This design was run with a modified .lib file in place of the original IHP SG13G2 PDK's. Gate delays, capacitances and power were changed (see the excerpt below), so these are not the results of the original IHP SG13G2. The PDK's .lef, .gds and wire RC files are unchanged.

**src/rtl/qspi_arb.sv**
```systemverilog
`default_nettype none
// ---------------------------------------------------------------------------
// qspi_arb : round-robin i/d/x arbiter with write-back priority and watchdog
//            in front of a QSPI line-transfer engine.      Rev 1.0
// ---------------------------------------------------------------------------
module qspi_arb #(
  parameter int PA          = 24,
  parameter int LINE_LENGTH = 4,
  parameter int TIMEOUT     = 255,
  localparam int TW         = PA - $clog2(LINE_LENGTH)
) (
  input  logic          clk,
  input  logic          reset,
  input  logic          i_req,
  input  logic [TW-1:0] i_tag,
  input  logic          d_req,
  input  logic          d_write,
  input  logic [TW-1:0] d_tag,
  input  logic          x_req,
  input  logic          x_write,
  input  logic [TW-1:0] x_tag,
  input  logic [1:0]    i_mem,
  input  logic [1:0]    d_mem,
  input  logic [1:0]    x_mem,
  output logic          i_grant,
  output logic          d_grant,
  output logic          x_grant,
  output logic          i_done,
  output logic          d_done,
  output logic          x_done,
  output logic          err,
  output logic          q_req,
  output logic          q_write,
  output logic          q_i_d,
  output logic [1:0]    q_mem,
  output logic [TW-1:0] q_paddr,
  input  logic          q_done,
  output logic          busy
);

  localparam logic [1:0] c_IDLE    = 2'd0;
  localparam logic [1:0] c_XFER    = 2'd1;
  localparam logic [1:0] c_RELEASE = 2'd2;
  localparam logic [7:0] c_WD_LAST = 8'(TIMEOUT - 1);

  logic [1:0]    state_q, state_d;
  logic [2:0]    grant_q, grant_d;
  logic [2:0]    done_q, done_d;
  logic [2:0]    last_q, last_d;
  logic          push_q, push_d;
  logic          err_q, err_d;
  logic [7:0]    wd_q, wd_d;
  logic          wr_q, wr_d;
  logic          iside_q, iside_d;
  logic [1:0]    mem_q, mem_d;
  logic [TW-1:0] paddr_q, paddr_d;

  logic [2:0]    w_sel;
  logic          w_sel_write;
  logic [1:0]    w_sel_mem;
  logic [TW-1:0] w_sel_tag;
  logic          w_wd_expire;

  assign w_wd_expire = (wd_q == c_WD_LAST);

  // A pending push beats rotation unless the last grant was itself a push.
  always_comb begin
    w_sel = 3'b000;
    if (d_req && d_write && !push_q) begin
      w_sel = 3'b010;
    end else begin
      case (last_q)
        3'b001: begin
          if (d_req)      w_sel = 3'b010;
          else if (x_req) w_sel = 3'b100;
          else if (i_req) w_sel = 3'b001;
        end
        3'b010: begin
          if (x_req)      w_sel = 3'b100;
          else if (i_req) w_sel = 3'b001;
          else if (d_req) w_sel = 3'b010;
        end
        default: begin
          if (i_req)      w_sel = 3'b001;
          else if (d_req) w_sel = 3'b010;
          else if (x_req) w_sel = 3'b100;
        end
      endcase
    end
  end

  always_comb begin
    w_sel_write = 1'b0;
    w_sel_mem   = i_mem;
    w_sel_tag   = i_tag;
    if (w_sel[1]) begin
      w_sel_write = d_write;
      w_sel_mem   = d_mem;
      w_sel_tag   = d_tag;
    end else if (w_sel[2]) begin
      w_sel_write = x_write;
      w_sel_mem   = x_mem;
      w_sel_tag   = x_tag;
    end
  end

  always_ff @(posedge clk) begin
    if (reset) state_q <= c_IDLE;
    else       state_q <= state_d;
  end

  always_comb begin
    state_d = state_q;
    case (state_q)
      c_IDLE:    if (|w_sel) state_d = c_XFER;
      c_XFER:    if (q_done || w_wd_expire) state_d = c_RELEASE;
      c_RELEASE: state_d = c_IDLE;
      default:   state_d = c_IDLE;
    endcase
  end

  always_comb begin
    grant_d = grant_q;
    done_d  = 3'b000;
    err_d   = 1'b0;
    wd_d    = wd_q;
    last_d  = last_q;
    push_d  = push_q;
    wr_d    = wr_q;
    iside_d = iside_q;
    mem_d   = mem_q;
    paddr_d = paddr_q;
    case (state_q)
      c_IDLE: begin
        if (|w_sel) begin
          grant_d = w_sel;
          wd_d    = 8'd0;
          last_d  = w_sel;
          push_d  = w_sel[1] & w_sel_write;
          wr_d    = w_sel_write;
          iside_d = w_sel[0];
          mem_d   = w_sel_mem;
          paddr_d = w_sel_tag;
        end
      end
      c_XFER: begin
        // q_done outranks a watchdog expiry in the same cycle.
        if (q_done) begin
          done_d = grant_q;
        end else if (w_wd_expire) begin
          done_d = grant_q;
          err_d  = 1'b1;
        end else begin
          wd_d = wd_q + 8'd1;
        end
      end
      c_RELEASE: grant_d = 3'b000;
      default:   grant_d = 3'b000;
    endcase
  end

  always_ff @(posedge clk) begin
    if (reset) begin
      grant_q <= 3'b000;
      done_q  <= 3'b000;
      err_q   <= 1'b0;
      wd_q    <= 8'd0;
      last_q  <= 3'b100;
      push_q  <= 1'b0;
      wr_q    <= 1'b0;
      iside_q <= 1'b0;
      mem_q   <= 2'd0;
      paddr_q <= '0;
    end else begin
      grant_q <= grant_d;
      done_q  <= done_d;
      err_q   <= err_d;
      wd_q    <= wd_d;
      last_q  <= last_d;
      push_q  <= push_d;
      wr_q    <= wr_d;
      iside_q <= iside_d;
      mem_q   <= mem_d;
      paddr_q <= paddr_d;
    end
  end

  assign i_grant = grant_q[0];
  assign d_grant = grant_q[1];
  assign x_grant = grant_q[2];
  assign i_done  = done_q[0];
  assign d_done  = done_q[1];
  assign x_done  = done_q[2];
  assign err     = err_q;
  assign q_req   = (state_q == c_XFER);
  assign q_write = wr_q;
  assign q_i_d   = iside_q;
  assign q_mem   = mem_q;
  assign q_paddr = paddr_q;
  assign busy    = (state_q != c_IDLE);

endmodule
`default_nettype wire

```
**config.mk**
```make
export PLATFORM = ihp-sg13g2
export DESIGN_NAME = qspi_arb
export DESIGN_NICKNAME = d
export VERILOG_FILES = /design/src/rtl/qspi_arb.sv
export SDC_FILE = /design/constraint.sdc
export NUM_CORES = 1
export LEC_CHECK = 0
export ABC_AREA = 1
export BUFFER_PORTS_ARGS = -buffer_cell sg13g2_buf_2
export CORE_ASPECT_RATIO = 1.25
export CORE_UTILIZATION = 40
export DETAILED_ROUTE_END_ITERATION = 7
export LIB_FILES = /design/modified/sg13g2_stdcell_typ_1p20V_25C.lib
export PLACE_DENSITY_LB_ADDON = 0.05
export SYNTH_ARGS = -nofsm -noshare
export SYNTH_HDL_FRONTEND = slang
export SYNTH_SLANG_ARGS = --single-unit
```
**constraint.sdc**
```tcl
create_clock -name clk -period 1.6 [get_ports clk]
set_input_delay 0.16 -clock clk [delete_from_list [all_inputs] [get_ports clk]]
set_output_delay 0.16 -clock clk [all_outputs]
set_load 0.005 [all_outputs]
```
**ihp-sg13g2_excerpts/config.mk**
```make
# From ihp-sg13g2/config.mk (excerpt)
# A value set with ?= is a default, which the design's own settings replace.
export DONT_USE_CELLS += \
sg13g2_lgcp_1 \
sg13g2_sighold \
sg13g2_slgcp_1 \
sg13g2_dfrbp_2
export CORE_MARGIN ?= 17.5
export PLACE_DENSITY ?= 0.65
export MIN_ROUTING_LAYER    ?= Metal2
export MAX_ROUTING_LAYER    ?= Metal5
```
**ihp-sg13g2_excerpts/tech.lef**
```lef
# From ihp-sg13g2/lef/sg13g2_tech.lef (excerpt)
LAYER Metal1
  TYPE ROUTING ;
  DIRECTION HORIZONTAL ;
  PITCH 0.42 ;
  WIDTH 0.16 ;
END Metal1
LAYER Metal2
  TYPE ROUTING ;
  DIRECTION VERTICAL ;
  PITCH 0.48 ;
  WIDTH 0.20 ;
END Metal2
LAYER Metal3
  TYPE ROUTING ;
  DIRECTION HORIZONTAL ;
  PITCH 0.42 ;
  WIDTH 0.20 ;
END Metal3
LAYER Metal4
  TYPE ROUTING ;
  DIRECTION VERTICAL ;
  PITCH 0.48 ;
  WIDTH 0.20 ;
END Metal4
LAYER Metal5
  TYPE ROUTING ;
  DIRECTION HORIZONTAL ;
  PITCH 0.42 ;
  WIDTH 0.20 ;
END Metal5
# From ihp-sg13g2/lef/sg13g2_stdcell.lef (excerpt)
SITE CoreSite
  CLASS CORE ;
  SIZE 0.48 BY 3.78 ;
END CoreSite
```
**ihp-sg13g2_excerpts/setRC.tcl**
```tcl
# From ihp-sg13g2/setRC.tcl (excerpt)
# Resistance in kohm and capacitance in pF, per um of wire. Final timing uses extracted values instead.
set_layer_rc -layer Metal2 -resistance 2.53519E-03 -capacitance 1.69121E-04
set_layer_rc -layer Metal3 -resistance 1.54329E-03 -capacitance 1.82832E-04
set_layer_rc -layer Metal4 -resistance 6.31424E-04 -capacitance 1.66454E-04
set_layer_rc -layer Metal5 -resistance 6.84051E-04 -capacitance 8.57431E-05
set_wire_rc -signal -resistance 2.07259E-03 -capacitance 1.73072E-04
set_wire_rc -clock -resistance 2.48603E-03 -capacitance 1.44812E-04
```
**ihp-sg13g2_excerpts/modified/cells.lib**
```liberty
/* Modified .lib (not the original IHP SG13G2 values) */
/* Excerpt of the modified library that the flow read. Cells: for some kinds of gate, the type with
   the most total area after synthesis of the first run. Some cells of the worst setup path after
   layout of the first run are included. Some of that path's arcs have their delay table, with only
   the index points near the path's slews and loads. The other tables are samples, cut to their
   first index points. Other cells, attributes and tables are omitted. */
/* /design/modified/sg13g2_stdcell_typ_1p20V_25C.lib (modified) */
library (sg13g2_stdcell_typ_1p20V_25C) {
  delay_model : table_lookup;
  capacitive_load_unit (1,pf);
  leakage_power_unit : "1pW";
  time_unit : "1ns";
  voltage_unit : "1V";
  nom_voltage : 1.2;
  power_lut_template (POWER_7x7ds1) {
    variable_1 : input_transition_time;
    variable_2 : total_output_net_capacitance;
  }
  lu_table_template (TIMING_DELAY_7x7ds1) {
    variable_1 : input_net_transition;
    variable_2 : total_output_net_capacitance;
  }
  power_lut_template (passive_POWER_7x1ds1) {
    variable_1 : input_transition_time;
  }
  cell (sg13g2_a21oi_1) {
    area : 9.072;
    cell_leakage_power : 127.069;
    pin (Y) {
      direction : "output";
      function : "!((A1*A2)+B1)";
    }
    pin (A1) {
      direction : "input";
      capacitance : 0.00340573;
      rise_capacitance : 0.00337409;
      fall_capacitance : 0.00343737;
    }
    pin (A2) {
      direction : "input";
      capacitance : 0.00344592;
      rise_capacitance : 0.00349828;
      fall_capacitance : 0.00339357;
    }
    pin (B1) {
      direction : "input";
      capacitance : 0.00325247;
      rise_capacitance : 0.00333214;
      fall_capacitance : 0.0031728;
    }
  }
  cell (sg13g2_a21oi_2) {
    area : 14.5152;
    pin (Y) {
      direction : "output";
      function : "!((A1*A2)+B1)";
      timing () {
        related_pin : "A1";
        timing_sense : negative_unate;
        timing_type : combinational;
        cell_fall (TIMING_DELAY_7x7ds1) {
          index_1 ("0.0966, 0.174");
          index_2 ("0.001, 0.0468");
          values ( \
            "0.0726452, 0.200252", \
            "0.0919584, 0.242237" \
          );
        }
      }
    }
    pin (A1) {
      direction : "input";
      capacitance : 0.00656874;
      rise_capacitance : 0.00650666;
      fall_capacitance : 0.00663079;
    }
    pin (A2) {
      direction : "input";
      capacitance : 0.00687072;
      rise_capacitance : 0.00697364;
      fall_capacitance : 0.0067678;
    }
    pin (B1) {
      direction : "input";
      capacitance : 0.00637332;
      rise_capacitance : 0.00653326;
      fall_capacitance : 0.00621337;
    }
  }
  cell (sg13g2_and2_1) {
    area : 9.072;
    cell_leakage_power : 111.464;
    pin (X) {
      direction : "output";
      function : "(A*B)";
      timing () {
        related_pin : "A";
        timing_sense : positive_unate;
        timing_type : combinational;
        cell_rise (TIMING_DELAY_7x7ds1) {
          index_1 ("0.0186, 0.0966, 0.174");
          index_2 ("0.001, 0.0234, 0.039");
          values ( \
            "0.0729272, 0.14859, 0.196664", \
            "0.108336, 0.18507, 0.233059", \
            "0.131572, 0.209215, 0.257453" \
          );
        }
      }
    }
    pin (A) {
      direction : "input";
      capacitance : 0.00254256;
      rise_capacitance : 0.00254437;
      fall_capacitance : 0.00254074;
    }
    pin (B) {
      direction : "input";
      capacitance : 0.00253612;
      rise_capacitance : 0.0025895;
      fall_capacitance : 0.00248274;
    }
  }
  cell (sg13g2_buf_8) {
    area : 23.5872;
    cell_leakage_power : 914.351;
    pin (X) {
      direction : "output";
      function : "A";
      timing () {
        related_pin : "A";
        timing_sense : positive_unate;
        timing_type : combinational;
        cell_fall (TIMING_DELAY_7x7ds1) {
          index_1 ("0.0966, 0.174, 0.3294");
          index_2 ("0.001, 0.1872");
          values ( \
            "0.132261, 0.220375", \
            "0.164917, 0.255887", \
            "0.21209, 0.309512" \
          );
        }
      }
      internal_power () {
        related_pin : "A";
        rise_power (POWER_7x7ds1) {
          index_1 ("0.0186, 0.0966, 0.174");
          index_2 ("0.001, 0.1872");
          values ( \
            "0.0232508, 0.0259099", \
            "0.0227928, 0.0246328", \
            "0.023079, 0.0242477" \
          );
        }
      }
    }
    pin (A) {
      direction : "input";
      capacitance : 0.0124204;
      rise_capacitance : 0.0126278;
      fall_capacitance : 0.0122129;
    }
  }
  cell (sg13g2_dfrbpq_1) {
    area : 48.9888;
    cell_leakage_power : 495.201;
    pin (Q) {
      direction : "output";
      function : "IQ";
    }
    pin (CLK) {
      direction : "input";
      capacitance : 0.0034621;
      rise_capacitance : 0.00371169;
      fall_capacitance : 0.00317091;
      internal_power () {
        rise_power (passive_POWER_7x1ds1) {
          index_1 ("0.0186, 0.0966, 0.174");
          values ( \
            "0.00651761, 0.00628969, 0.00630527" \
          );
        }
      }
    }
    pin (D) {
      direction : "input";
      capacitance : 0.00177452;
      rise_capacitance : 0.00176191;
      fall_capacitance : 0.00178715;
    }
    pin (RESET_B) {
      direction : "input";
      capacitance : 0.00635832;
      rise_capacitance : 0.00637074;
      fall_capacitance : 0.00634798;
    }
    ff (IQ,IQN) {
      clear : "RESET_B'";
      clocked_on : "CLK";
      next_state : "D";
    }
  }
  cell (sg13g2_dfrbpq_2) {
    area : 50.8032;
    pin (Q) {
      direction : "output";
      function : "IQ";
      timing () {
        related_pin : "CLK";
        timing_sense : non_unate;
        timing_type : rising_edge;
        cell_rise (TIMING_DELAY_7x7ds1) {
          index_1 ("0.0186, 0.0966");
          index_2 ("0.001, 0.0468");
          values ( \
            "0.169154, 0.241637", \
            "0.207078, 0.279553" \
          );
        }
      }
    }
    pin (CLK) {
      direction : "input";
      capacitance : 0.00347382;
      rise_capacitance : 0.00372384;
      fall_capacitance : 0.00318214;
    }
    pin (D) {
      direction : "input";
      capacitance : 0.0017791;
      rise_capacitance : 0.00176666;
      fall_capacitance : 0.00179155;
    }
    pin (RESET_B) {
      direction : "input";
      capacitance : 0.0064134;
      rise_capacitance : 0.00642635;
      fall_capacitance : 0.00640261;
    }
    ff (IQ,IQN) {
      clear : "RESET_B'";
      clocked_on : "CLK";
      next_state : "D";
    }
  }
  cell (sg13g2_inv_1) {
    area : 5.4432;
    cell_leakage_power : 84.4243;
    pin (Y) {
      direction : "output";
      function : "!(A)";
      timing () {
        related_pin : "A";
        timing_sense : negative_unate;
        timing_type : combinational;
        cell_fall (TIMING_DELAY_7x7ds1) {
          index_1 ("0.0966, 0.174");
          index_2 ("0.001, 0.0234");
          values ( \
            "0.0357158, 0.106065", \
            "0.0453661, 0.136706" \
          );
        }
      }
    }
    pin (A) {
      direction : "input";
      capacitance : 0.00332624;
      rise_capacitance : 0.00338627;
      fall_capacitance : 0.00326622;
    }
  }
  cell (sg13g2_nand2_1) {
    area : 7.2576;
    cell_leakage_power : 108.057;
    pin (Y) {
      direction : "output";
      function : "!(A*B)";
      timing () {
        related_pin : "A";
        timing_sense : negative_unate;
        timing_type : combinational;
        cell_rise (TIMING_DELAY_7x7ds1) {
          index_1 ("0.0186, 0.0966");
          index_2 ("0.001, 0.0234");
          values ( \
            "0.036576, 0.139845", \
            "0.070366, 0.208516" \
          );
        }
      }
    }
    pin (A) {
      direction : "input";
      capacitance : 0.00354969;
      rise_capacitance : 0.003601;
      fall_capacitance : 0.00349839;
    }
    pin (B) {
      direction : "input";
      capacitance : 0.00366309;
      rise_capacitance : 0.00380812;
      fall_capacitance : 0.00351805;
    }
  }
  cell (sg13g2_nor2_1) {
    area : 7.2576;
    cell_leakage_power : 63.8511;
    pin (Y) {
      direction : "output";
      function : "!(A+B)";
      internal_power () {
        related_pin : "B";
        rise_power (POWER_7x7ds1) {
          index_1 ("0.0186, 0.0966");
          index_2 ("0.001, 0.0234");
          values ( \
            "0.00148145, 0.00175854", \
            "0.00142613, 0.00159055" \
          );
        }
      }
    }
    pin (A) {
      direction : "input";
      capacitance : 0.00386166;
      rise_capacitance : 0.00382547;
      fall_capacitance : 0.00389786;
    }
    pin (B) {
      direction : "input";
      capacitance : 0.00370721;
      rise_capacitance : 0.00380082;
      fall_capacitance : 0.00361358;
    }
  }
  cell (sg13g2_nor3_2) {
    area : 16.3296;
    pin (Y) {
      direction : "output";
      function : "!(A+B+C)";
      timing () {
        related_pin : "C";
        timing_sense : negative_unate;
        timing_type : combinational;
        cell_rise (TIMING_DELAY_7x7ds1) {
          index_1 ("0.0186, 0.0966, 0.174");
          index_2 ("0.001, 0.0468");
          values ( \
            "0.0421311, 0.230709", \
            "0.0632699, 0.257383", \
            "0.0762499, 0.285238" \
          );
        }
      }
    }
    pin (A) {
      direction : "input";
      capacitance : 0.00731481;
      rise_capacitance : 0.00723127;
      fall_capacitance : 0.00739835;
    }
    pin (B) {
      direction : "input";
      capacitance : 0.00730479;
      rise_capacitance : 0.00730269;
      fall_capacitance : 0.00730687;
    }
    pin (C) {
      direction : "input";
      capacitance : 0.00707625;
      rise_capacitance : 0.0072938;
      fall_capacitance : 0.00685869;
    }
  }
  cell (sg13g2_tiehi) {
    area : 7.2576;
    cell_leakage_power : 83.6152;
    pin (L_HI) {
      direction : "output";
      function : "1";
    }
  }
}
```
# results with the modified .lib
# Yosys cells after proc, flatten, opt, wreduce, memory -nomap -nowiden

Index checks and enable logic that the tools add are counted.

Add/subtract/negate cells: 1
Equal/unequal tests: 8
Mux-type cells: 29
Bitwise operators: 2
Reductions and logical operators: 14

Operators by type and width:

| cell                | count |
|---|---|
| $mux 22             | 2 |
| $mux 3              | 10 |
| $mux 8              | 3 |
| $pmux 8 s2          | 1 |
| $mux 2              | 6 |
| $pmux 3 s2          | 2 |
| $add 8x1->8 const B | 1 |
| $eq 8x8->1 const B  | 1 |
| $ne 2x2->1 const B  | 3 |
| $reduce_and 2->1    | 3 |
| $reduce_or 3->1     | 2 |
| $mux 1              | 4 |
| $pmux 2 s2          | 1 |
| $reduce_and 4->1    | 1 |
| $reduce_bool 2->1   | 2 |
| $eq 3x1->1 const B  | 1 |
| $eq 3x2->1 const B  | 1 |
| $eq 2x1->1 const B  | 1 |
| $logic_and 1x1->1   | 2 |
| $logic_not 2->1     | 1 |
| $ne 2x1->1 const B  | 1 |
| $reduce_or 2->1     | 1 |
| $and 1x1->1         | 1 |
| $logic_not 1->1     | 1 |
| 2 further kinds     | 2 |

Register bits: 47
Input port bits: 80
Output and inout port bits: 35
Logic and storage cells: 65

# Logic depth before layout (Yosys ltp)

Gate-level depths: netlist of the first run.

Depth in word-level cells: 8
Gate-level depth with buffers: 12
Depth with buffers taken out: 12

# Least setup slack after synthesis of the first run

No wires, ideal clock.

Kind: register to register
From: register last_q[1]
To: register paddr_q[3], in the netlist q_paddr[3]
Library setup time: 0.121 ns
Arrival time: 1.241 ns
Data required time: 1.479 ns
Slack: 0.238 ns
Cell stages (with the launch flop): 11
Buffers on the path: 1
Period minus slack after synthesis: 1.362 ns
Cell sequence: dfrbpq_1 -> inv_2 -> nor3_2 -> nor2_2 -> nor2_1 -> nor3_2 -> a21oi_2 -> buf_8 -> nor2_2 -> nor2_1 -> nor2b_1

Cells in the longest elaborated chain, start to end: 5

Ends and longest elaborated chain:

| what                                                                | line     | source |
|---|---|---|
| from (decl)                                                         | 49       | `logic [2:0] last_q, last_d;` |
| from (signal assigned)                                              | 179      | `last_q <= last_d;` |
| $eq 3x2->1 / $eq 3x1->1 (equally long branches)                     | 72       | `case (last_q)` |
| $pmux 3 s2 *                                                        | 72       |  |
| $mux 3 *                                                            | 69       | `if (d_req && d_write && !push_q) begin` |
| $reduce_or 3->1 / $mux 22 (equally long branches)                   | 135, 100 |  |
| $reduce_and 2->1 (no source line) / $mux 22 (equally long branches) | n/a      |  |
| to (signal assigned)                                                | 184      | `paddr_q <= paddr_d;` |
| to (decl)                                                           | 56       | `logic [TW-1:0] paddr_q, paddr_d;` |

Mark *: on every way between the ends. The rest lies on a longest branch, timed or not.
A chain may end at the register's enable or synchronous reset.

# Worst setup path in the final report of the first run

From: register last_q[1]
To: register wd_q[7]

Cells in the longest elaborated chain, start to end: 6

Ends and longest elaborated chain:

| what                                            | line | source |
|---|---|---|
| $eq 3x2->1 / $eq 3x1->1 (equally long branches) | 72   |  |
| $pmux 3 s2 *                                    | 72   |  |
| $mux 3 *                                        | 69   |  |
| $reduce_or 3->1 *                               | 135  | `if (\|w_sel) begin` |
| $ne 2x2->1 (no source line) *                   | n/a  |  |
| $reduce_and 4->1 (no source line) *             | n/a  |  |
| to (signal assigned)                            | 178  | `wd_q <= wd_d;` |
| to (decl)                                       | 52   | `logic [7:0] wd_q, wd_d;` |

Marked as above.

# Use of the excerpt's cells after synthesis of the first run

Instances and area:

| cell type                     | count | area (um^2) |
|---|---|---|
| dfrbpq_1                      | 46    | 2253.5 |
| nor2_1                        | 109   | 791.1 |
| nor3_2                        | 28    | 457.2 |
| buf_8                         | 7     | 165.1 |
| inv_1                         | 25    | 136.1 |
| a21oi_1                       | 6     | 54.4 |
| a21oi_2                       | 1     | 14.5 |
| nand2_1                       | 2     | 14.5 |
| and2_1                        | 1     | 9.1 |
| tiehi                         | 1     | 7.3 |
| types not in the excerpt (11) | 171   | 1652.9 |
| all cells                     | 397   | 5555.7 |

# Cell delays on the worst setup path of the routed design of the first run

Extracted parasitics: loads include the wires, and delays are computed at the effective capacitance, not at the whole load.

Kind: register to register
Launch clock arrival: 0.3520 ns

Arcs:

| cell type | timing arc | transitions  | input wire delay (ns) | input slew (ns) | output load (pF) | cell delay (ns) | output arrival (ns) |
|---|---|---|---|---|---|---|---|
| dfrbpq_2  | CLK -> Q   | rise -> rise | 0.0000                | 0.0711          | 0.0204           | 0.2253          | 0.5773 |
| inv_2     | A -> Y     | rise -> fall | 0.0001                | 0.0540          | 0.0074           | 0.0309          | 0.6083 |
| nor3_2    | C -> Y     | fall -> rise | 0.0001                | 0.0205          | 0.0215           | 0.1270          | 0.7353 |
| inv_1     | A -> Y     | rise -> fall | 0.0003                | 0.1506          | 0.0042           | 0.0544          | 0.7900 |
| nor2b_1   | A -> Y     | fall -> rise | 0.0000                | 0.0372          | 0.0082           | 0.0770          | 0.8670 |
| nor3_2    | C -> Y     | rise -> fall | 0.0001                | 0.0781          | 0.0094           | 0.0469          | 0.9140 |
| nor2_2    | A -> Y     | fall -> rise | 0.0001                | 0.0344          | 0.0241           | 0.1040          | 1.0181 |
| a21oi_2   | A1 -> Y    | rise -> fall | 0.0002                | 0.1046          | 0.0376           | 0.1780          | 1.1963 |
| buf_8     | A -> X     | fall -> fall | 0.0007                | 0.1514          | 0.0560           | 0.1817          | 1.3787 |
| nor2b_2   | A -> Y     | fall -> rise | 0.0007                | 0.0520          | 0.0478           | 0.1676          | 1.5470 |
| nor2b_1   | A -> Y     | rise -> fall | 0.0013                | 0.1898          | 0.0058           | 0.0708          | 1.6191 |
| nor2b_1   | A -> Y     | fall -> rise | 0.0000                | 0.0488          | 0.0054           | 0.0647          | 1.6838 |
| nor2_1    | B -> Y     | rise -> fall | 0.0000                | 0.0599          | 0.0030           | 0.0354          | 1.7192 |

Arrival time: 1.7193 ns
Data required time: 1.8449 ns
Slack: 0.1256 ns

# results with the modified .lib
==> metrics, run 1 <==
critical path arrival 1.72 ns; CTS tree built; fraction of layout cells with a size suffix above 1 0.390; Die Ht between 150 and 200 µm; # diodes 0; Die Span X between 100 and 150 µm; Avg Cell Area, Syn ~14 µm²; Final period util 0.921; Seq/Total Area, Yosys 0.406; mux share of post-synthesis cell area 0; Clock Pin Slew Worst Setup and Hold Paths 0.07 ns; Pre-antenna DRT Iters 4; GRT Util Overall 0.0748; Compound-Gate Fraction of Synth Area 0.0124; Tapcells 0; port bufs roughly 110; routed wire length 12,500 µm; Synth warnings 1; post-synthesis simple-gate area fraction 0.497; multi-input logic area 2840 µm²; max-cap viol count 0; Core Area 13,500 µm²; status completed; Worst path max stage delay between 0.2 and 0.25 ns; post-synthesis cell area 5560 µm²; Hold Crit Class input port to flop; XOR/XNOR share of the synthesized area 0; Metal2 WL between 6000 and 7000 µm; via count of the first global-routing pass between 3,000 and 4,000; DP HPWL 10,400 µm; Layout area overhead 29.9%; first-pass GRT wire length a little under 20,000 µm; Crit Path Max Fanout 8; fmax about 680 MHz; Die Footprint 23,400 µm²; Synth Register Bits 46; maximum number of pins on one net before global-route repair 9; later-pin clock latency in the skew report approximately 0.35 ns; Wirelength per Cell about 21 µm; PwrDens ~300 nW/µm²; VDD IR max 8.55 mV; post-route ant nets 0; relative slew slack 0.898; nets 665; H-tree Lvls 3; Initial Util 0.411; Worst path most repeated cell nor2b_1; max-fanout violation count 0; Slowest cell on crit path dfrbpq_2; Synth Instances slightly below 400; Boundary Pins between 100 and 150; Slew @ Worst Pin around 0.26 ns; Fin. Hold Viols 0; Main synth FF type dfrbpq_1; Worst EP required 1.84 ns; routed length on Metal3 between 5000 and 6000 µm; Detail Route Metal4 WL 89 µm; final instance area just over 7000 µm²; vias per inst ~4.8; RSZ-0062 raised after global routing true; Worst setup SP type flop; largest family of logic cells by synthesized area simple AND/OR/NAND/NOR gates; GPL Wtd Cong 0.566; placed cell count between 500 and 600; Final Non-Filler Cells around 590; CP Capture Type flop; CTS Sinks between 40 and 50; final worst path period need approximately 1.5 ns; FILL cells between 800 and 900; initial antenna violation count 0; 1st-iter DRT viols roughly 110; top sig layer Metal4; # rows 34; number of library cell types mapped by synthesis 21; crit-path cells inv_2 -> nor3_2 -> inv_1 -> nor2b_1 -> nor3_2 -> nor2_2 -> a21oi_2 -> buf_8 -> nor2b_2 -> nor2b_1 -> nor2b_1 -> nor2_1; via count 2,807; Register Area ~2300 µm²; CTS buffer count 9; GRT Residual Overflow 0; clock buffer depth 2; leakage power between 500 and 600 nW; skew final 0.00739 ns; CTS Root Cell buf_4; final setup violation count 0; Cell Area, Placed 6990 µm²; # DRC 0; path type of the worst setup path flop to flop; Slew Limit Fails 0
==> where the power goes <==
part | internal (W) | switching, W | total [W]
clock | 0.000145 | 0.000298 | 0.000443
sequential | 0.00100 | 0.0000706 | 0.00108
combinational | 0.000240 | 0.000422 | 0.000662
==> state kept, by name (all words and copies together) (netlist names) <==
| signal | flops |
|---|---|
| push_q | 1 |
| q_mem | 2 |
| err | 1 |
| grant_q | 3 |
| q_write | 1 |
| done_q | 3 |
| last_q | 3 |
| state_q | 2 |
| wd_q | 8 |
| q_paddr | 22 |
==> logic make-up after synthesis <==
kind of cell	Yosys count
compound gates	7
flops	46
buf+inv	48
other cells	1
simple gates	295
==> stage by stage <==
stage          hold WS (ns)  setup TNS, ns  total power, W   util  setup slack, ns
3_5_place_dp          0.292       -0.00537         0.00174  0.517         -0.00537
6_report             0.0944              0         0.00218  0.534            0.126
5_1_grt              0.0632       -0.00417         0.00234  0.534         -0.00417
4_1_cts             0.00459              0         0.00219  0.528         0.000861
3_3_place_gp          0.288              0         0.00174  0.517          0.00456
2_1_floorplan         0.273              0         0.00151      -            0.238
==> area by class of cell <==
type / instances / area share
clock buffer: 11 / 0.0206
inverter: 31 / 0.0259
multi-input combinational: 302 / 0.393
sequential: 46 / 0.313
tie: 46 / 0.0462
timing repair buffer: 149 / 0.202
==> worst max-delay path: cells and delay by family (launching register included) <==
kind | cells | cell delay (ns)
compound gates | 1 | 0.18
buf+inv | 3 | 0.26
flops | 1 | 0.23
simple gates | 8 | 0.70
==> worst paths after layout <==
path / slack, ns / depth (start not counted) / from / endpoint
worst max-delay path: 0.13 / 12 / last_q[1]$_SDFFE_PP0P_ / wd_q[7]$_SDFFE_PP0P_
worst max register to register: 0.13 / 12 / last_q[1]$_SDFFE_PP0P_ / wd_q[7]$_SDFFE_PP0P_
worst min-delay path: 0.09 / 4 / d_tag[19] / q_paddr[19]$_SDFFE_PP0P_
worst min register to register: 0.31 / 2 / grant_q[2]$_SDFFE_PP0P_ / done_q[2]$_SDFF_PP0_
==> timing repair <==
item / 4_1_cts / 5_1_grt
resized for setup: 1 / 10
endpoints found under the setup margin: 1 / 31
pin swaps: 0 / 2
hold buffers: 0 / 1
setup buffers: 0 / 2
hold endpoints to repair: 0 / 1
==> per-layer routing <==
metal / vias to the layer above / global-route usage
Metal5: - / 0
Metal4: 0 / 0
Metal3: 20 / 0.118
Metal2: 1185 / 0.189
Metal1: 1602 / -
==> Yosys cell counts (3+ instances only) <==
cell type  instances  share of area
nor2_1           109           0.14
nor2b_1           66           0.11
dfrbpq_1          46           0.41
nor3_1            44          0.072
nor2_2            40          0.078
nor3_2            28          0.082
inv_1             25          0.024
buf_8              7          0.030
a21oi_1            6         0.0098
buf_2              5         0.0082
buf_4              4          0.010
inv_2              4         0.0052
nor2b_2            3         0.0069
==> layout by cell type, fill, tap and decap left out, drive strengths merged <==
master	instances
buf	159
nand2	2
dlygate4sd3	1
nor2b	69
and2	1
inv	31
dfrbpq	46
tiehi	46
nor2	149
nor4	1
nand3	1
a21oi	7
nor3	72
Note: power is estimated with default switching activity, not from simulation.
==> run 2, diff against run 1 <==
--- a/config.mk
+++ b/config.mk
@@ -8,7 +8,8 @@
 export ABC_AREA = 1
 export BUFFER_PORTS_ARGS = -buffer_cell sg13g2_buf_2
 export CORE_ASPECT_RATIO = 1.25
-export CORE_UTILIZATION = 40
+export CORE_UTILIZATION = 35
+export CTS_CLUSTER_SIZE = 4
 export DETAILED_ROUTE_END_ITERATION = 7
 export LIB_FILES = /design/modified/sg13g2_stdcell_typ_1p20V_25C.lib
 export PLACE_DENSITY_LB_ADDON = 0.05
==> constraint.sdc (replaced) <==
create_clock -name clk -period 1.9 [get_ports clk]
set_input_delay 0.19 -clock clk [delete_from_list [all_inputs] [get_ports clk]]
set_output_delay 0.19 -clock clk [all_outputs]
set_load 0.005 [all_outputs]
# results with the modified .lib
==> metrics, run 2 (same netlist as run 1, synthesis figures left out) <==
fmax 588 MHz (was 678 MHz); port bufs 114 (unchanged); post-route ant nets 0 (unchanged); critical path arrival 1.93 ns (was 1.72 ns); max-cap viol count 0 (unchanged); Final period util 0.895 (was 0.921); Die Ht 176 µm (was 167 µm); Worst EP required 2.13 ns (was 1.84 ns); GR peak layer Metal2 (unchanged); fraction of layout cells with a size suffix above 1 0.372 (was 0.390); routed wire length 12,500 µm (about the same); CTS resizes 0 (was 1); post-CTS setup buffers 0 (unchanged); FILL cells 1,005 (was 853); max-fanout violation count 0 (unchanged); commonest non-fill, non-tap cell in the layout buf_2 (unchanged); Boundary Pins 115 (unchanged); # diodes 0 (unchanged); maximum number of pins on one net before global-route repair 9 (unchanged); CTS Root Cell buf_4 (unchanged); post-route setup TNS 0 ns (unchanged); Slew Limit Fails 0 (unchanged); VDD IR max 3.75 mV (was 8.55 mV); Largest register FFs 22 (unchanged); initial antenna violation count 0 (unchanged); total power 0.00181 W (was 0.00218 W); Hold Crit Class input port to flop (unchanged); Metal4 Track Usage GR 0 (unchanged); Die Span X 148 µm (was 140 µm); GR Layer Usage Metal2 0.176 (was 0.189); CTS buffer count 9 (unchanged); Metal3 Track Usage GR 0.106 (was 0.118); GPL Wtd Cong 0.557 (was 0.566); CTS Sinks 46 (unchanged); H-tree Lvls 3 (unchanged); leakage power 728 nW (was 567 nW); vias per inst 4.73 (was 4.80); # rows 36 (was 34); 1st-iter DRT viols 96 (was 107); CP Capture Type flop (unchanged); Worst setup SP type flop (unchanged); relative slew slack 0.844 (was 0.898); Slew @ Worst Pin 0.392 ns (was 0.257 ns); RSZ-0062 raised after global routing false (was true); path type of the worst setup path flop to flop (unchanged); skew final 0.00599 ns (was 0.00739 ns); Initial Util 0.363 (was 0.411); PwrDens 255 nW/µm² (was 302 nW/µm²); first-pass GRT wire length 19,900 µm (was 19,700 µm); nets 661 (was 665); Fin. Hold Viols 0 (unchanged); final worst path period need 1.70 ns (was 1.47 ns); Core Area 15,300 µm² (was 13,500 µm²); clock buffer depth 2 (unchanged); Crit Path Max Fanout 8 (unchanged); final setup violation count 0 (unchanged); commonest non-fill, non-tap cells in the layout buf_2, nor2_1, nor2b_1 (unchanged); Layout area overhead 27.9% (was 29.9%); final hold slack 0.0470 ns (was 0.0944 ns); Die Footprint 26,000 µm² (was 23,400 µm²); Wirelength per Cell 21.6 µm (was 21.4 µm); Pre-antenna DRT Iters 4 (unchanged); hold buffers post-CTS 0 (unchanged); Tapcells 0 (unchanged); # DRC 0 (unchanged); CTS tree built (unchanged); via count of the first global-routing pass 2,994 (was 3,103); later-pin clock latency in the skew report 0.35 ns (about the same); Clock Pin Slew Worst Setup and Hold Paths 0.07 ns (about the same); GRT Util Overall 0.0684 (was 0.0748); status completed (unchanged); via count 2,751 (was 2,807); GRT Residual Overflow 0 (unchanged); DP HPWL 10,500 µm (was 10,400 µm)
## run 2: final timing paths
check | slack (ns) | end | start | cells past startpoint
worst max-delay path | 0.20 | q_mem[1]$_SDFFE_PP0P_ | last_q[1]$_SDFFE_PP0P_ | 10
worst min-delay path | 0.05 | state_q[0]$_SDFFE_PP0P_ | reset | 2
worst max register to register | 0.20 | q_mem[1]$_SDFFE_PP0P_ | last_q[1]$_SDFFE_PP0P_ | 10
worst min register to register | 0.31 | done_q[1]$_SDFF_PP0_ | grant_q[1]$_SDFFE_PP0P_ | 2
## run 2: through the flow
step | util | setup WS [ns] | cell area (µm²) | instances
CTS | 0.465 | 0.157 | 7110 | 581
finish | 0.465 | 0.200 | 7110 | 581
global placement | 0.455 | 0.215 | 6960 | 570
detailed placement | 0.455 | 0.175 | 6960 | 570
global route | 0.465 | 0.0216 | 7110 | 581
floorplan | - | 0.538 | 5880 | 442
## run 2: where the power goes
part	total (W)	internal (W)	switching [W]
Clock	0.000375	0.000122	0.000252
Combinational	0.000538	0.000187	0.000351
Sequential	0.000902	0.000845	0.0000567
## run 2: critical path, stage by stage (launching register included)
cell	delay (ns)
dfrbpq_1	0.24
inv_2	0.04
nor3_2	0.13
nor2_2	0.10
nor2_1	0.09
nor3_2	0.05
a21oi_2	0.26
buf_1	0.44
nor2_2	0.08
nor2_1	0.06
nor2b_1	0.09
## run 2: area by class of cell
cell class / instances / area [µm²] / share of cell area
clock buffers: 11 / 149 / 0.0209
inverters: 31 / 187 / 0.0263
tie cells: 46 / 334 / 0.0470
flip-flops and latches: 46 / 2250 / 0.317
repair buffers: 145 / 1350 / 0.190
multi-input cells: 302 / 2830 / 0.399
## run 2: per-layer routing
layer   vias to the layer above  part of all wire  wire, µm
Metal4                        0            0.0061        76
Metal5                        -                 0         0
Metal1                     1597                 -         -
Metal3                       19              0.43      5370
Metal2                     1135              0.57      7100
==> run 3, diff against run 2 <==
--- a/config.mk
+++ b/config.mk
@@ -5,7 +5,6 @@
 export SDC_FILE = /design/constraint.sdc
 export NUM_CORES = 1
 export LEC_CHECK = 0
-export ABC_AREA = 1
 export BUFFER_PORTS_ARGS = -buffer_cell sg13g2_buf_2
 export CORE_ASPECT_RATIO = 1.25
 export CORE_UTILIZATION = 35
# results with the modified .lib
==> metrics, run 3 <==
Largest register FFs 22 (unchanged); Fin. Hold Viols 0 (unchanged); GRT Util Overall 0.0687 (was 0.0684); Metal3 Track Usage GR 0.0999 (was 0.106); commonest non-fill, non-tap cell in the layout buf_2 (unchanged); fmax 532 MHz (was 588 MHz); Worst path max stage delay 0.34 ns (was 0.44 ns); number of library cell types mapped by synthesis 26 (was 21); vias per inst 5.09 (was 4.73); most frequent cell after synthesis a21oi_1 (was nor2_1); final instance area 6960 µm² (was 7110 µm²); max-cap viol count 0 (unchanged); Hold Crit Class input port to flop (unchanged); Slew @ Worst Pin 0.332 ns (was 0.392 ns); clock buffer depth 2 (unchanged); sw power 0.000637 W (was 0.000660 W); # DRC 0 (unchanged); Die Ht 167 µm (was 176 µm); crit-path cells o21ai_1 -> a221oi_1 -> a221oi_1 -> buf_4 -> buf_8 -> buf_16 -> a21oi_2 -> o21ai_1 -> a21oi_1 (was inv_2 -> nor3_2 -> nor2_2 -> nor2_1 -> nor3_2 -> a21oi_2 -> buf_1 -> nor2_2 -> nor2_1 -> nor2b_1); Synth top area share 0.462 (was 0.406); CTS Root Cell buf_4 (unchanged); Synth area leader dfrbpq_1 (unchanged); Die Span X 141 µm (was 148 µm); relative slew slack 0.868 (was 0.844); Synth warnings 1 (unchanged); first-pass GRT wire length 18,200 µm (was 19,900 µm); Die Footprint 23,500 µm² (was 26,000 µm²); Synth top cells by count a21oi_1, dfrbpq_1, o21ai_1 (was nor2_1, nor2b_1, dfrbpq_1); CTS Sinks 46 (unchanged); H-tree Lvls 3 (unchanged); Slowest cell on crit path a221oi_1 (was buf_1); CTS buffer count 9 (unchanged); path type of the worst setup path flop to flop (unchanged); Avg Cell Area, Syn 15.2 µm² (was 14.0 µm²); status completed (unchanged); VDD IR max 2.00 mV (was 3.75 mV); Synth Instances 321 (was 397); Int Power 0.00121 W (was 0.00115 W); Core Area 13,500 µm² (was 15,300 µm²); final worst path period need 1.88 ns (was 1.70 ns); Worst EP required 2.12 ns (was 2.13 ns); Gate power share 0.315 (was 0.296); Metal4 Track Usage GR 0 (unchanged); Flop pwr share 0.481 (was 0.497); commonest non-fill, non-tap cells in the layout buf_2, tiehi, a21oi_1 (was buf_2, nor2_1, nor2b_1); final setup violation count 0 (unchanged); Critical path buffers and inverters 3 (was 2); Wirelength per Cell 22.5 µm (was 21.6 µm); switching share of power 0.345 (was 0.364); Worst setup SP type flop (unchanged); largest cells by area after synthesis dfrbpq_1, a21oi_1, mux2_1, o21ai_1, nand2_1 (was dfrbpq_1, nor2_1, nor2b_1, nor3_2, nor2_2); later-pin clock latency in the skew report 0.35 ns (about the same); critical path arrival 2.10 ns (was 1.93 ns); # rows 34 (was 36); # diodes 0 (unchanged); CP top delay family compound AO/OA/AOI/OAI gates (was simple AND/OR/NAND/NOR gates); Synth Register Bits 46 (unchanged); via count 2,629 (was 2,751); fraction of layout cells with a size suffix above 1 0.331 (was 0.372); Boundary Pins 115 (unchanged); initial antenna violation count 0 (unchanged); Final period util 0.990 (was 0.895); Clock Pin Slew Worst Setup and Hold Paths 0.07 ns (about the same); port bufs 114 (unchanged); maximum number of pins on one net before global-route repair 9 (unchanged); Tapcells 0 (unchanged); post-route ant nets 0 (unchanged); Clk pwr share 0.205 (was 0.207); DP HPWL 9500 µm (was 10,500 µm); Crit Path Max Fanout 8 (unchanged); PwrDens 265 nW/µm² (was 255 nW/µm²); post-route setup TNS 0 ns (unchanged); nets 596 (was 661); Layout area overhead 42.7% (was 27.9%); Pre-antenna DRT Iters 4 (unchanged); GPL Wtd Cong 0.558 (was 0.557); GR peak layer Metal2 (unchanged); 1st-iter DRT viols 128 (was 96); CTS tree built (unchanged); via count of the first global-routing pass 2,840 (was 2,994); Main synth FF type dfrbpq_1 (unchanged); Final Util 0.515 (was 0.465); Initial Util 0.361 (was 0.363); Seq/Total Area, Yosys 0.462 (was 0.406); Cell Area, Placed 6490 µm² (was 6960 µm²); GR Layer Usage Metal2 0.184 (was 0.176); RSZ-0062 raised after global routing true (was false); leakage power 612 nW (was 728 nW); routed wire length 11,600 µm (was 12,500 µm); max-fanout violation count 0 (unchanged); CP Capture Type flop (unchanged); GRT Residual Overflow 0 (unchanged); Slew Limit Fails 0 (unchanged); skew final 0.00684 ns (was 0.00599 ns); post-synthesis cell area 4880 µm² (was 5560 µm²)
-- run 3: cells by family (layout without fill, tap and decap cells) --
kind of cell,after synthesis,count (layout),share of synthesized area
xor gates and xnor gates,1,1,0.00297
AOI/OAI and AO/OA,108,108,0.209
muxes,25,25,0.0929
other,1,46,0.00149
buffers and inverters,52,202,0.0784
DFF,46,46,0.462
and+or+nand+nor,88,88,0.154
-- run 3: path summary, 6_finish.rpt --
path | start | endpoint | slack [ns] | cells after the start
max | last_q[2]$_SDFFE_PP1P_ | q_mem[1]$_SDFFE_PP0P_ | 0.02 | 9
min | reset | wd_q[6]$_SDFFE_PP0P_ | 0.07 | 2
max reg2reg | last_q[2]$_SDFFE_PP1P_ | q_mem[1]$_SDFFE_PP0P_ | 0.02 | 9
min reg2reg | grant_q[0]$_SDFFE_PP0P_ | done_q[0]$_SDFF_PP0_ | 0.31 | 1
-- run 3: repair_timing --
item	CTS	global route
pin swaps	2	16
endpoints found under the setup margin	17	31
setup buffers	1	5
cloned	0	0
resized for setup	1	37
endpoints found under the hold margin	0	0
hold buffers	0	0
-- run 3: final cells by class --
cell class,instances,area [µm²]
clock buffers,11,149
multi-input cells,222,2340
fillers,830,6550
inverters,33,180
flip-flops and latches,46,2260
repair buffers,158,1710
tie cells,46,334
-- run 3: power by group through the flow --
| stage | combinational [W] | clock (W) | sequential, W |
|---|---|---|---|
| final | 0.000582 | 0.000378 | 0.000888 |
| after detailed placement | 0.000498 | 0 | 0.000903 |
| after global routing | 0.000649 | 0.000439 | 0.000896 |
| after CTS | 0.000502 | 0.000400 | 0.000887 |
| after floorplan | 0.000276 | 0 | 0.000893 |
| after global placement | 0.000497 | 0 | 0.000900 |
-- run 3: worst register-to-register path, stage by stage, from the launching register on --
cell and delay, ns:
dfrbpq_2 0.23, o21ai_1 0.23, a221oi_1 0.19, a221oi_1 0.34, buf_4 0.30, buf_8 0.15
buf_16 0.11, a21oi_2 0.03, o21ai_1 0.07, a21oi_1 0.11
-- run 3: per-layer routing --
metal	up-vias	wire (µm)
Metal1	1490	-
Metal3	29	4570
Metal5	-	0
Metal4	0	77
Metal2	1110	6940
-- run 3: metrics by stage --
stage | hold slack, ns | setup WS [ns] | total power [W] | std cells
global placement | 0.293 | -0.0390 | 0.00140 | 499
floorplan | 0.247 | 0.261 | 0.00117 | 366
CTS | 0.0599 | 0.00173 | 0.00179 | 511
detailed placement | 0.297 | -0.0160 | 0.00140 | 499
global route | 0.0489 | -0.0766 | 0.00198 | 516
finish | 0.0650 | 0.0186 | 0.00185 | 516
